$ cat config.mk
export PLATFORM = asap7
export DESIGN_NAME = hazard_controller
export DESIGN_NICKNAME = d
export VERILOG_FILES = /design/src/rtl/hazard_controller.sv
export SDC_FILE = /design/constraint.sdc
export NUM_CORES = 1
export LEC_CHECK = 0
export BUFFER_PORTS_ARGS = -buffer_cell BUFx2_ASAP7_75t_R
export CAP_MARGIN = 10
export CORE_MARGIN = 1.2
export CORE_UTILIZATION = 45
export CORNER = TC
export DETAILED_ROUTE_END_ITERATION = 10
export GPL_TIMING_DRIVEN = 0
export PLACE_DENSITY = 0.78
export SLEW_MARGIN = 20
export SYNTH_ARGS = -nofsm -noshare
export SYNTH_HDL_FRONTEND = slang
export SYNTH_SLANG_ARGS = --single-unit
$ cat constraint.sdc
# times in ps, capacitances in fF
create_clock -name CLK -period 550 [get_ports CLK]
set_input_delay 165 -clock CLK [delete_from_list [all_inputs] [get_ports CLK]]
set_output_delay 165 -clock CLK [all_outputs]
set_load 2 [all_outputs]
$ cat src/rtl/hazard_controller.sv
// rtl/hazard_controller.sv - pipeline sequencer: stall/flush/enable control for the 5-stage core
// Holds RUN/MULT/HALT state and a multiply-latency counter; every output is decoded from them and the inputs.
module hazard_controller #(
   parameter int MULT_LATENCY = 4,
   parameter int CNT_W        = 3
) (
   input  logic       CLK,
   input  logic       nRST,
   input  logic       ihit,
   input  logic       dhit,
   input  logic       mem_dreq,
   input  logic       ex_mult,
   input  logic       ex_dread,
   input  logic [4:0] ex_rd,
   input  logic [4:0] id_rs1,
   input  logic [4:0] id_rs2,
   input  logic       mispredict,
   input  logic       wb_halt,
   output logic       pc_en,
   output logic       fd_en,
   output logic       fd_flush,
   output logic       de_en,
   output logic       de_flush,
   output logic       em_en,
   output logic       em_flush,
   output logic       mw_en,
   output logic       mult_start,
   output logic       halted
);

   typedef enum logic [1:0] {S_RUN, S_MULT, S_HALT} state_t;

   localparam bit             MULT_STALLS = (MULT_LATENCY > 1);
   localparam logic [CNT_W-1:0] CNT_LOAD  = CNT_W'(MULT_STALLS ? MULT_LATENCY - 2 : 0);
   localparam logic [CNT_W-1:0] CNT_ONE   = CNT_W'(1);

   state_t           state_q, state_d;
   logic [CNT_W-1:0] cnt_q, cnt_d;
   logic             memstall;
   logic             loaduse;

   assign memstall = mem_dreq & ~dhit;
   assign loaduse  = ex_dread & (ex_rd != 5'd0) & ((ex_rd == id_rs1) | (ex_rd == id_rs2));

   always_ff @(posedge CLK or negedge nRST) begin
      if (!nRST) begin
         state_q <= S_RUN;
         cnt_q   <= '0;
      end else begin
         state_q <= state_d;
         cnt_q   <= cnt_d;
      end
   end

   always_comb begin
      state_d    = state_q;
      cnt_d      = cnt_q;
      pc_en      = 1'b1;
      fd_en      = 1'b1;
      fd_flush   = 1'b0;
      de_en      = 1'b1;
      de_flush   = 1'b0;
      em_en      = 1'b1;
      em_flush   = 1'b0;
      mw_en      = 1'b1;
      mult_start = 1'b0;
      halted     = 1'b0;

      unique case (state_q)
         S_RUN: begin
            if (wb_halt) begin
               {pc_en, fd_en, de_en, em_en, mw_en} = '0;
               state_d = S_HALT;
            end else if (memstall) begin
               {pc_en, fd_en, de_en, em_en, mw_en} = '0;
            end else if (ex_mult && MULT_STALLS) begin
               // multiply occupies EX: freeze the front end and feed a bubble into MEM
               mult_start = 1'b1;
               pc_en      = 1'b0;
               fd_en      = 1'b0;
               de_en      = 1'b0;
               em_flush   = 1'b1;
               cnt_d      = CNT_LOAD;
               state_d    = S_MULT;
            end else if (ex_mult) begin
               mult_start = 1'b1;
            end else if (mispredict) begin
               fd_flush = 1'b1;
               de_flush = 1'b1;
            end else if (loaduse) begin
               pc_en    = 1'b0;
               fd_en    = 1'b0;
               de_flush = 1'b1;
            end else if (!ihit) begin
               pc_en    = 1'b0;
               fd_flush = 1'b1;
            end
         end

         S_MULT: begin
            // counter keeps running through memory stalls so only the release can be delayed
            cnt_d = (cnt_q == '0) ? '0 : cnt_q - CNT_ONE;
            if (wb_halt) begin
               {pc_en, fd_en, de_en, em_en, mw_en} = '0;
               state_d = S_HALT;
            end else if ((cnt_q == '0) && !memstall) begin
               state_d = S_RUN;
            end else if (memstall) begin
               {pc_en, fd_en, de_en, em_en, mw_en} = '0;
            end else begin
               pc_en    = 1'b0;
               fd_en    = 1'b0;
               de_en    = 1'b0;
               em_flush = 1'b1;
            end
         end

         S_HALT: begin
            {pc_en, fd_en, de_en, em_en, mw_en} = '0;
            halted = 1'b1;
         end

         default: begin
            state_d = S_RUN;
         end
      endcase
   end

endmodule

# == Word level (Yosys, flattened, before mapping) ==
# Cells that the tools add are included.
# W data, S select, Z words.
# word_totals
reg_bits,5
latch_bits,0
ramBits,0
mem_bits_ro,0
inputBits,24
output_inout_bits,10
elab_cells,83
mem_count,0
# classes
n_addsub,1
mul,0
div,0
n_lt_le_gt_ge,0
eq_ne,10
shift,0
mux,56
n_bitwise,6
reduce_logical,8
# ops
operator,count
$mux W1,40
$mux W3,4
$pmux W1 S3,4
$eq A5 B5 Y1,2
$mux W2,5
$ne A3 B3 Y1 const B,3
$reduce_and A4 Y1,2
$ne A2 B2 Y1 const B,3
$pmux W2 S3,1
$pmux W3 S2,1
$reduce_bool A5 Y1,1
$and A1 B1 Y1,3
$logic_not A3 Y1,1
$sub A3 B1 Y3 const B,1
$eq A2 B1 Y1 const B,1
$eq A2 B2 Y1 const B,1
$logic_not A2 Y1,1
$not A1 Y1,2
$pmux W1 S2,1
$reduce_bool A2 Y1,1
$logic_and A1 B1 Y1,1
$logic_not A1 Y1,1
$or A1 B1 Y1,1

# == Depth between registers and ports, before layout ==
# Gate-level depths: netlist (run 1).
# logic_depth
depth_word,9
depth_mapped,5
mapped_depth_nobuf,5

# == Worst setup path before layout (run 1) ==
# No wires, ideal clock.
# synth_timing
kind,in2out
from,input id_rs2[4]
to,output fd_flush
arrival_ps,325.4
required_time_ps,385.0
setup_slack_ps,59.6
path_stages,5
path_buffers,0
path_cell_list,XOR2x2 -> OR5x1 -> AO21x2 -> OR2x2 -> OA211x2
# synth_between
elab_chain_cells,9
# synth_lines
item,line_no,text
from (decl),16,"input logic [4:0] id_rs2,"
$eq A5 B5 Y1,43,assign loaduse = ex_dread & (ex_rd != 5'd0) & ((ex_rd == id_rs1) | (ex_rd == id_rs2));
$or A1 B1 Y1,43,
$and A1 B1 Y1,43,
$mux W1,90,end else if (loaduse) begin
$mux W1,87,end else if (mispredict) begin
$mux W1,76,end else if (ex_mult && MULT_STALLS) begin
$mux W1,74,end else if (memstall) begin
$mux W1,71,if (wb_halt) begin
$mux W1,69,unique case (state_q)
to (decl),21,"output logic fd_flush,"
# Every way passes these cells.

# == Worst setup path after layout (run 1) ==
# layout_timing
from,input ex_rd[4]
to,output fd_flush
# layout_between
elab_chain_cells,9
elab_cells_between_ends,12
classes_between,2 x eq/ne; 6 x mux; 3 x bitwise; 1 x reduce/logical
# layout_lines
item,line_no,text
from (decl),14,"input logic [4:0] ex_rd,"
$eq A5 B5 Y1 or $reduce_bool A5 Y1 (tied branches),43,
$or A1 B1 Y1 or $and A1 B1 Y1 (tied branches),43,
$and A1 B1 Y1 *,43,
$mux W1 *,90,
$mux W1 *,87,
$mux W1 *,76,
$mux W1 *,74,
$mux W1 *,71,
$mux W1 *,69,
# Mark *: on every way between the ends. The rest lies on a longest branch, timed or not.

==> summary.txt, run 1 <==
Critical path
  • Largest stage delay on the critical path: 47 ps
  • Slowest CP cell: OR5x1
  • WS Path Type: input port to output pin
  • R2R Setup Slk: 316 ps
  • Critical-path cell list: BUFx2 -> XOR2x2 -> OR5x1 -> AO21x2 -> OR2x2 -> OA211x2 -> BUFx2
  • Reg2reg end: cnt_q[0]
  • Worst setup EP type: output pin
  • RR Startpoint: state_q[1]
  • Cell repeated most along the worst path: BUFx2
  • FF-to-FF path depth: 5
  • CP Data Required Time: 385 ps
  • Crit path max fanout: 3
  • Critical path arrival: 373 ps
  • CP startpoint kind: input port
  • CP startpoint: ex_rd[4]

Placed design
  • I/O Buffers: 33
  • DP HPWL: 163.7 um
  • Pre-CTS setup slack: 14.64 ps
  • Area post-placement: 11.21 um2
  • RePlAce Congestion: 0.4920

Yosys
  • Unique masters post-synth: 21
  • Compound-Gate Fraction of Synth Area: 24.63%
  • Adder-cell share of the synthesized area: 0%
  • Syn. warnings: 1
  • Leading area contributor after synthesis: DFFASRHQNx1
  • Synth Instances: 64
  • Area contributors post-synth: DFFASRHQNx1 24%, XOR2x2 21%, AO21x1 9.0%
  • Sequential area share after synthesis: 24.25%
  • Main combinational cell family by area after synthesis: simple AND/OR/NAND/NOR gates
  • Yosys reg bits: 5
  • Post-synthesis xor/xnor area fraction: 20.52%
  • Post-Syn Area: 7.815 um2
  • Share of the synthesized area in the top cell type: 24.25%
  • Simple-Gate Fraction of Synth Area: 25.19%
  • Syn avg cell area: 0.1221 um2

Floorplanning
  • Top Ports: 34
  • Die H: 6.567 um
  • DIE AREA: 43.13 um2
  • CORE AREA: 15.51 um2
  • Chip width: 6.567 um
  • Initial Utilization: 50.38%
  • FP Rows: 14

Timing
  • RSZ-0062 raised after global routing: no
  • Final min period: 537.6 ps
  • Slew Viols, Final: 0
  • Final worst slack: 12.36 ps
  • Final hold slack: 68.19 ps
  • # setup viols final: 0
  • Slew HR: 80.48%
  • Fin. Hold Viols: 0
  • Final Cycle Share: 97.75%
  • Peak Freq: 1.860 GHz
  • Actual slew at the worst max-slew pin: 62.47 ps
  • Setup TNS: 0 ps
  • Final Skew: 2.200 ps

Global route
  • Largest net degree at the start of global routing: 9
  • Total gr overflow: 0
  • Vias in the first global route: 713
  • First-pass GRT wire length: 298 um
  • Total GRT Usage: 5.716%

Cells and area
  • Area growth syn-to-layout: 47.20%
  • Most frequent cells in the layout: 38 x BUFx2, 10 x XOR2x2, 8 x AO21x1
  • Fin nets: 130
  • Most common cell after layout, fill and taps aside: BUFx2
  • Post-Route Utilization: 74.15%
  • Filler instances: 102
  • Ant. Diodes: 0
  • Post-route cell area: 11.50 um2
  • Share of layout cells above drive strength 1: 57.14%

Power
  • Combinational share of power: 53.0%
  • Leak: 0.009218 uW
  • Power Dens Cells: 5827 nW/um2
  • Clock Power Share: 17.7%
  • NetSw: 26.80 uW
  • Sw frac: 39.99%
  • Internal power: 40.22 uW
  • Sequential share of power: 29.2%
  • Worst ir drop on vdd: 1.838 mV

Route
  • Total Routed Length: 189 um
  • Via density: 5.519
  • DRT iter0 DRCs: 22
  • Drt drc: 0
  • Vias: 734
  • DR pass1 iterations: 2
  • Final ANT Viol Nets: 0
  • Wirelength per Cell: 1.421 um

Clock network
  • Post-CTS Hold Buffers: 0
  • Clock-pin slew on the worst setup and hold paths: 12 ps
  • TritonCTS Sinks: 5
  • Clock Latency Late Sink: 36 ps
  • Root Driver: BUFx2
  • CTS resizes: 0
  • Clk buf depth: 2
  • Post-CTS Setup Bufs: 0
  • CTS tree: built
  • Total CTS buffers: 3
  • CTS H-tree lvls: 1

Job
  • Max-cap violations: 0

Min path
  • Hold wc startpoint: cnt_q[2]
  • Hold path cells: 1
  • Hold Crit Class: flip-flop to flip-flop
  • Hold endpoint: cnt_q[2]

Outcome
  • Outcome: finished clean
[per-layer routing]
| metal | vias to the layer above | routed length (um) | global-route usage, % |
|---|---|---|---|
| M4 | 24 | 14 | 1.583 |
| M2 | 360 | 63 | 10.20 |
| M7 | - | 0 | 0 |
| M5 | 0 | 26 | 5.787 |
| M1 | 296 | - | - |
| M6 | 0 | 0 | 0 |
| M3 | 54 | 84 | 10.79 |
[worst max-delay path, delay by kind of cell]
kind                      cells  cell delay, ps
AOI/OAI and AO/OA             2              65
xor gates and xnor gates      1              28
buffers and inverters         2              42
and+or+nand+nor               2              71
[how the worst max path moves through the flow]
stage	depth (start not counted)	slack, ps	to
2_1_floorplan	5	60	fd_flush
3_3_place_gp	7	15	fd_flush
3_5_place_dp	7	15	fd_flush
4_1_cts	7	12	fd_flush
5_1_grt	7	7	fd_flush
6_report	7	12	fd_flush
[stage by stage]
step	total power (uW)	std cells
floorplan	44.39	68
global route	70.30	133
CTS	67.33	133
detailed placement	55.47	129
global placement	55.00	129
finish	67.04	133
[power by group through the flow]
stage               Clock [uW]  Combinational, uW  Sequential, uW
floorplan                    0               25.3            19.1
global placement             0               35.4            19.6
detailed placement           0               35.7            19.8
CTS                       11.9               35.8            19.6
global route              12.6               37.7            20.1
finish                    11.9               35.5            19.6
[final cells by class]
class | count | area [um2] | area share [%]
tap | 28 | 0.8165 | 7.098
tie | 5 | 0.2187 | 1.901
buffer | 1 | 0.07290 | 0.6337
sequential | 5 | 1.895 | 16.48
inverter | 7 | 0.3062 | 2.662
clock buffer | 4 | 0.2916 | 2.535
timing repair buffer | 33 | 2.406 | 20.91
multi-input combinational | 50 | 5.497 | 47.78
[logic make-up after synthesis]
group	after synthesis
other cells	1
simple gates	21
buf+inv	8
xor+xnor	10
compound gates	19
flops	5
[state kept, by name, indices dropped and copies added, names as in the netlist]
signal and cells:
state_q 2, cnt_q 3
[cells in the mapped netlist (all sizes together)]
cell	number
OR5	3
AND2	3
OR2	3
AND4	2
AOI21	4
TIEHI	1
XOR2	10
AO21	9
OAI21	1
NOR2	3
OA21	3
BUF	1
OR3	1
AO32	1
NAND2	5
INV	7
OA211	1
DFFASRHQN	5
AND3	1
No activity file was read; power rests on OpenSTA's default activity.
==> run 2: changes to the inputs <==
CORE_MARGIN = not set   (was 1.2)
==> run 2 against run 1 <==
  * Power decreased by 1.0%
  * Maximum frequency increased by 0.48%
  * Cell count increased by 1.5%
  * Sequential power about the same
  * Die area decreased by 12%
  * Highest routed layer unchanged
  * Largest cell class unchanged
  * Utilization decreased by 4.6 points
  * Design area increased by 0.51%
  * Non-clock buffer count unchanged
  * Sequential cell count unchanged
==> summary.txt, run 2 (synthesized netlist as in run 1, its figures left out) <==
Outcome
  • Outcome: finished clean (unchanged)

Route
  • Vias: 719 (was 734)
  • Via density: 5.326 (was 5.519)
  • DR pass1 iterations: 2 (unchanged)
  • Final ANT Viol Nets: 0 (unchanged)
  • Drt drc: 0 (unchanged)
  • Wirelength per Cell: 1.163 um (was 1.421 um)
  • Total Routed Length: 157 um (was 189 um)
  • DRT iter0 DRCs: 7 (was 22)

Critical path
  • Crit path max fanout: 3 (unchanged)
  • FF-to-FF path depth: 5 (unchanged)
  • Critical path arrival: 370 ps (was 373 ps)
  • R2R Setup Slk: 314 ps (was 316 ps)
  • Worst setup EP type: output pin (unchanged)
  • CP startpoint kind: input port (unchanged)
  • Critical-path cell list: BUFx2 -> XOR2x2 -> OR5x1 -> AO21x2 -> OR2x2 -> OA211x2 -> BUFx2 (unchanged)
  • Slowest CP cell: OR5x1 (unchanged)
  • Largest stage delay on the critical path: 46 ps (was 47 ps)
  • Cell repeated most along the worst path: BUFx2 (unchanged)
  • WS Path Type: input port to output pin (unchanged)
  • CP Data Required Time: 385 ps (about the same)

Timing
  • Peak Freq: 1.869 GHz (was 1.860 GHz)
  • Final Skew: 1.506 ps (was 2.200 ps)
  • Final Cycle Share: 97.29% (was 97.75%)
  • # setup viols final: 0 (unchanged)
  • Actual slew at the worst max-slew pin: 62.59 ps (was 62.47 ps)
  • Final worst slack: 14.91 ps (was 12.36 ps)
  • Final min period: 535.1 ps (was 537.6 ps)
  • Setup TNS: 0 ps (unchanged)
  • Slew HR: 80.44% (was 80.48%)
  • RSZ-0062 raised after global routing: no (unchanged)
  • Fin. Hold Viols: 0 (unchanged)
  • Slew Viols, Final: 0 (unchanged)

Cells and area
  • Most frequent cells in the layout: 38 x BUFx2, 10 x XOR2x2, 8 x AO21x1 (unchanged)
  • Fin nets: 130 (unchanged)
  • Most common cell after layout, fill and taps aside: BUFx2 (unchanged)
  • Filler instances: 101 (was 102)
  • Share of layout cells above drive strength 1: 57.14% (unchanged)
  • Max reg flops: 3 (unchanged)
  • Area growth syn-to-layout: 47.94% (was 47.20%)
  • Register bank with the most flops: cnt_q (unchanged)
  • Ant. Diodes: 0 (unchanged)
  • Regs by FF count: cnt_q x3, state_q x2 (unchanged)

Min path
  • Hold Crit Class: flip-flop to flip-flop (unchanged)
  • Hold path cells: 1 (unchanged)

Power
  • NetSw: 26.13 uW (was 26.80 uW)
  • Clock Power Share: 17.4% (was 17.7%)
  • Sequential share of power: 29.4% (was 29.2%)
  • Leak: 0.009218 uW (unchanged)
  • Worst ir drop on vdd: 1.102 mV (was 1.838 mV)
  • Power Dens Cells: 5739 nW/um2 (was 5827 nW/um2)
  • Internal power: 40.21 uW (was 40.22 uW)
  • Sw frac: 39.38% (was 39.99%)
  • Combinational share of power: 53.2% (was 53.0%)

Global route
  • Total gr overflow: 0 (unchanged)
  • First-pass GRT wire length: 254 um (was 298 um)
  • Total GRT Usage: 5.345% (was 5.716%)
  • Vias in the first global route: 718 (was 713)
  • Largest net degree at the start of global routing: 9 (unchanged)

Placed design
  • I/O Buffers: 33 (unchanged)
  • Pre-CTS setup slack: 15.48 ps (was 14.64 ps)
  • DP HPWL: 144.8 um (was 163.7 um)
  • RePlAce Congestion: 0.4925 (was 0.4920)

Job
  • Max-cap violations: 0 (unchanged)

Clock network
  • Post-CTS Hold Buffers: 0 (unchanged)
  • TritonCTS Sinks: 5 (unchanged)
  • Total CTS buffers: 3 (unchanged)
  • Clock-pin slew on the worst setup and hold paths: 11 ps (was 12 ps)
  • CTS resizes: 0 (unchanged)
  • CTS tree: built (unchanged)
  • Root Driver: BUFx2 (unchanged)
  • Clk buf depth: 2 (unchanged)
  • Post-CTS Setup Bufs: 0 (unchanged)
  • Clock Latency Late Sink: 36 ps (about the same)
  • CTS H-tree lvls: 1 (unchanged)

Floorplanning
  • Top Ports: 34 (unchanged)
  • Chip width: 6.167 um (was 6.567 um)
  • DIE AREA: 38.03 um2 (was 43.13 um2)
  • Initial Utilization: 47.02% (was 50.38%)
  • FP Rows: 15 (was 14)
  • Die H: 6.167 um (was 6.567 um)
  • CORE AREA: 16.62 um2 (was 15.51 um2)
==> run 2: metal layers <==
metal  routed length, um  up-vias  GRT usage [%]
M1                     -      296              -
M2                    52      350          10.40
M3                    65       47          9.991
M4                    22       26          2.246
M5                    17        0          3.883
M6                     0        0              0
M7                     0        -              0
==> run 2: worst max-delay path, delay by kind of cell <==
kind,cells,cell delay (ps)
AND/OR/NAND/NOR,2,71
XOR/XNOR,1,27
buffers and inverters,2,42
AO/OA/AOI/OAI,2,65
==> run 2: final cells by class <==
cell class / count / area (um2) / area share (%)
tie: 5 / 0.2187 / 1.892
multi-input combinational: 50 / 5.497 / 47.54
tap: 30 / 0.8748 / 7.566
timing repair buffer: 33 / 2.406 / 20.81
clock buffer: 4 / 0.2916 / 2.522
inverter: 7 / 0.3062 / 2.648
buffer: 1 / 0.07290 / 0.6305
sequential: 5 / 1.895 / 16.39
==> run 2: path summary, 6_finish.rpt <==
| check | from | endpoint |
|---|---|---|
| worst min register to register | cnt_q[2] | cnt_q[2] |
| worst max register to register | state_q[1] | cnt_q[0] |
| min in group asynchronous | nRST | cnt_q[1] |
| worst max-delay path | ex_rd[4] | fd_flush |
| max in group asynchronous | nRST | state_q[1] |
| worst min-delay path | cnt_q[2] | cnt_q[2] |
==> run 2: power by group through the flow <==
stage | Sequential (uW) | Clock [uW] | Combinational (uW)
6_report | 19.5 | 11.6 | 35.3
4_1_cts | 19.5 | 11.6 | 35.6
2_1_floorplan | 19.1 | 0 | 25.3
3_5_place_dp | 19.7 | 0 | 35.5
3_3_place_gp | 19.5 | 0 | 35.3
5_1_grt | 19.9 | 12.2 | 36.9
==> run 2: stage by stage <==
step	hold WS (ps)	total power, uW	utilization (%)	std cells	area (um2)
5_1_grt	70.34	69.01	69.56	135	11.56
3_3_place_gp	67.17	54.88	67.81	131	11.27
6_report	67.84	66.35	69.56	135	11.56
4_1_cts	67.27	66.69	69.56	135	11.56
3_5_place_dp	67.65	55.20	67.81	131	11.27
2_1_floorplan	63.44	44.39	-	68	7.990
==> run 3: changes to the inputs <==
SETUP_SLACK_MARGIN = 20.0   (was not set)
==> run 3 against run 2 <==
  * Power rose by 0.86%
  * Design area rose by 1.6%
  * Clock power barely moved
  * Non-clock buffer count did not move
  * Highest routed layer unchanged
  * Clock skew barely moved
  * Critical path type unchanged
  * Wire length rose by 5.1%
  * Combinational power rose by 2%
  * Sequential power barely moved
  * Die area did not move
  * Worst hold slack did not move
  * Maximum frequency rose by 1.3%
  * Cell count did not move
==> summary.txt, run 3 (synthesized netlist as in run 1, its figures left out) <==
Outcome
  • Outcome: finished clean (unchanged)

Cells and area
  • Regs by FF count: cnt_q x3, state_q x2 (unchanged)
  • Max reg flops: 3 (unchanged)
  • Post-route cell area: 11.75 um2 (was 11.56 um2)
  • Share of layout cells above drive strength 1: 57.14% (unchanged)
  • Most common cell after layout, fill and taps aside: BUFx2 (unchanged)
  • Ant. Diodes: 0 (unchanged)
  • Filler instances: 104 (was 101)
  • Most frequent cells in the layout: 31 x BUFx2, 10 x XOR2x2, 8 x AO21x1 (was 38 x BUFx2, 10 x XOR2x2, 8 x AO21x1)
  • Area growth syn-to-layout: 50.37% (was 47.94%)
  • Fin nets: 130 (unchanged)
  • Register bank with the most flops: cnt_q (unchanged)

Timing
  • Slew HR: 80.44% (unchanged)
  • Fin. Hold Viols: 0 (unchanged)
  • Setup TNS: 0 ps (unchanged)
  • Final Skew: 1.507 ps (was 1.506 ps)
  • Final min period: 528.1 ps (was 535.1 ps)
  • Actual slew at the worst max-slew pin: 62.59 ps (about the same)
  • Peak Freq: 1.894 GHz (was 1.869 GHz)
  • Final Cycle Share: 96.02% (was 97.29%)
  • RSZ-0062 raised after global routing: no (unchanged)
  • # setup viols final: 0 (unchanged)
  • Slew Viols, Final: 0 (unchanged)

Floorplanning
  • Die H: 6.167 um (unchanged)
  • DIE AREA: 38.03 um2 (unchanged)
  • CORE AREA: 16.62 um2 (unchanged)
  • Initial Utilization: 47.02% (unchanged)
  • Top Ports: 34 (unchanged)
  • FP Rows: 15 (unchanged)
  • Chip width: 6.167 um (unchanged)

Clock network
  • Clock-pin slew on the worst setup and hold paths: 11 ps (about the same)
  • Clock Latency Late Sink: 36 ps (about the same)
  • CTS tree: built (unchanged)
  • Total CTS buffers: 3 (unchanged)
  • Post-CTS Setup Bufs: 0 (unchanged)
  • Clk buf depth: 2 (unchanged)
  • Post-CTS Hold Buffers: 0 (unchanged)
  • TritonCTS Sinks: 5 (unchanged)
  • CTS H-tree lvls: 1 (unchanged)
  • Root Driver: BUFx2 (unchanged)

Route
  • Top Metal Used: M5 (unchanged)
  • Total Routed Length: 165 um (was 157 um)
  • M4 WL: 21 um (was 22 um)
  • Final ANT Viol Nets: 0 (unchanged)
  • DR pass1 iterations: 2 (unchanged)
  • M3 WL: 71 um (was 65 um)
  • M2 wire length: 53 um (was 52 um)
  • Vias: 719 (unchanged)
  • DRT iter0 DRCs: 8 (was 7)
  • Drt drc: 0 (unchanged)
  • Via density: 5.326 (unchanged)
  • Wirelength per Cell: 1.222 um (was 1.163 um)

Critical path
  • CP Data Required Time: 385 ps (about the same)
  • Crit path max fanout: 3 (unchanged)
  • R2R Setup Slk: 314 ps (about the same)
  • CP startpoint kind: input port (unchanged)
  • WS Path Type: input port to output pin (unchanged)
  • Critical path arrival: 363 ps (was 370 ps)
  • RR Startpoint: state_q[1] (unchanged)
  • Worst setup EP type: output pin (unchanged)
  • CP startpoint: id_rs1[4] (was ex_rd[4])

Power
  • Worst ir drop on vdd: 1.106 mV (was 1.102 mV)
  • Power Dens Cells: 5695 nW/um2 (was 5739 nW/um2)
  • Final Power: 66.92 uW (was 66.35 uW)
  • Leak: 0.009621 uW (was 0.009218 uW)

Placed design
  • Area post-placement: 11.27 um2 (unchanged)
  • I/O Buffers: 33 (unchanged)
  • RePlAce Congestion: 0.4925 (unchanged)
  • DP HPWL: 144.8 um (unchanged)

Global route
  • Total GRT Usage: 5.489% (was 5.345%)
  • Largest net degree at the start of global routing: 9 (unchanged)
  • First-pass GRT wire length: 261 um (was 254 um)
  • Vias in the first global route: 720 (was 718)
  • Total gr overflow: 0 (unchanged)

Min path
  • Hold Crit Class: flip-flop to flip-flop (unchanged)
  • Hold wc startpoint: cnt_q[2] (unchanged)

Job
  • Max-cap violations: 0 (unchanged)
run 3: worst paths after layout:
path | cells past startpoint | endpoint
worst max-delay path | 7 | fd_flush
worst min-delay path | 1 | cnt_q[2]
worst max register to register | 5 | cnt_q[0]
worst min register to register | 1 | cnt_q[2]
max in group asynchronous | 1 | state_q[1]
min in group asynchronous | 1 | cnt_q[1]
run 3: metrics by stage:
| step | utilization [%] | hold WS, ps | std cells | worst slack (ps) |
|---|---|---|---|---|
| floorplan | - | 63.44 | 68 | 59.56 |
| global placement | 67.81 | 67.17 | 131 | 15.08 |
| detailed placement | 67.81 | 67.65 | 131 | 15.48 |
| CTS | 69.91 | 67.27 | 135 | 21.74 |
| global route | 70.70 | 70.34 | 135 | 18.98 |
| finish | 70.70 | 67.84 | 135 | 21.90 |
run 3: metal layers:
layer  up-vias  GRT usage (%)
M6           0              0
M3          45          9.902
M4          26          2.246
M2         352          10.93
M7           -              0
M5           0          4.248
M1         296              -
run 3: repair_timing:
item / CTS / global route
setup endpoints to repair: 1 / 1
hold endpoints to repair: 0 / 0
pin swaps: 6 / 7
gates resized for setup: 4 / 6
run 3: report_power, final:
group,internal (uW),switching [uW],total (uW)
Combinational,19.4,16.4,35.9
Sequential,14.0,5.48,19.5
Clock,7.26,4.31,11.6
Total,40.7,26.2,66.9
run 3: final cells by class:
cell class	instances	area [um2]	share of cell area, %
timing repair buffer	33	2.595	22.08
sequential	5	1.895	16.13
tap	30	0.8748	7.444
inverter	7	0.3062	2.605
multi-input combinational	50	5.497	46.77
tie	5	0.2187	1.861
buffer	1	0.07290	0.6203
clock buffer	4	0.2916	2.481
run 3: critical path, stage by stage:
cell and delay [ps]:
BUFx2 16, XOR2x2 26, OR5x1 47, AO21x2 28, OR2x2 24, OA211x2 36, BUFx3 20
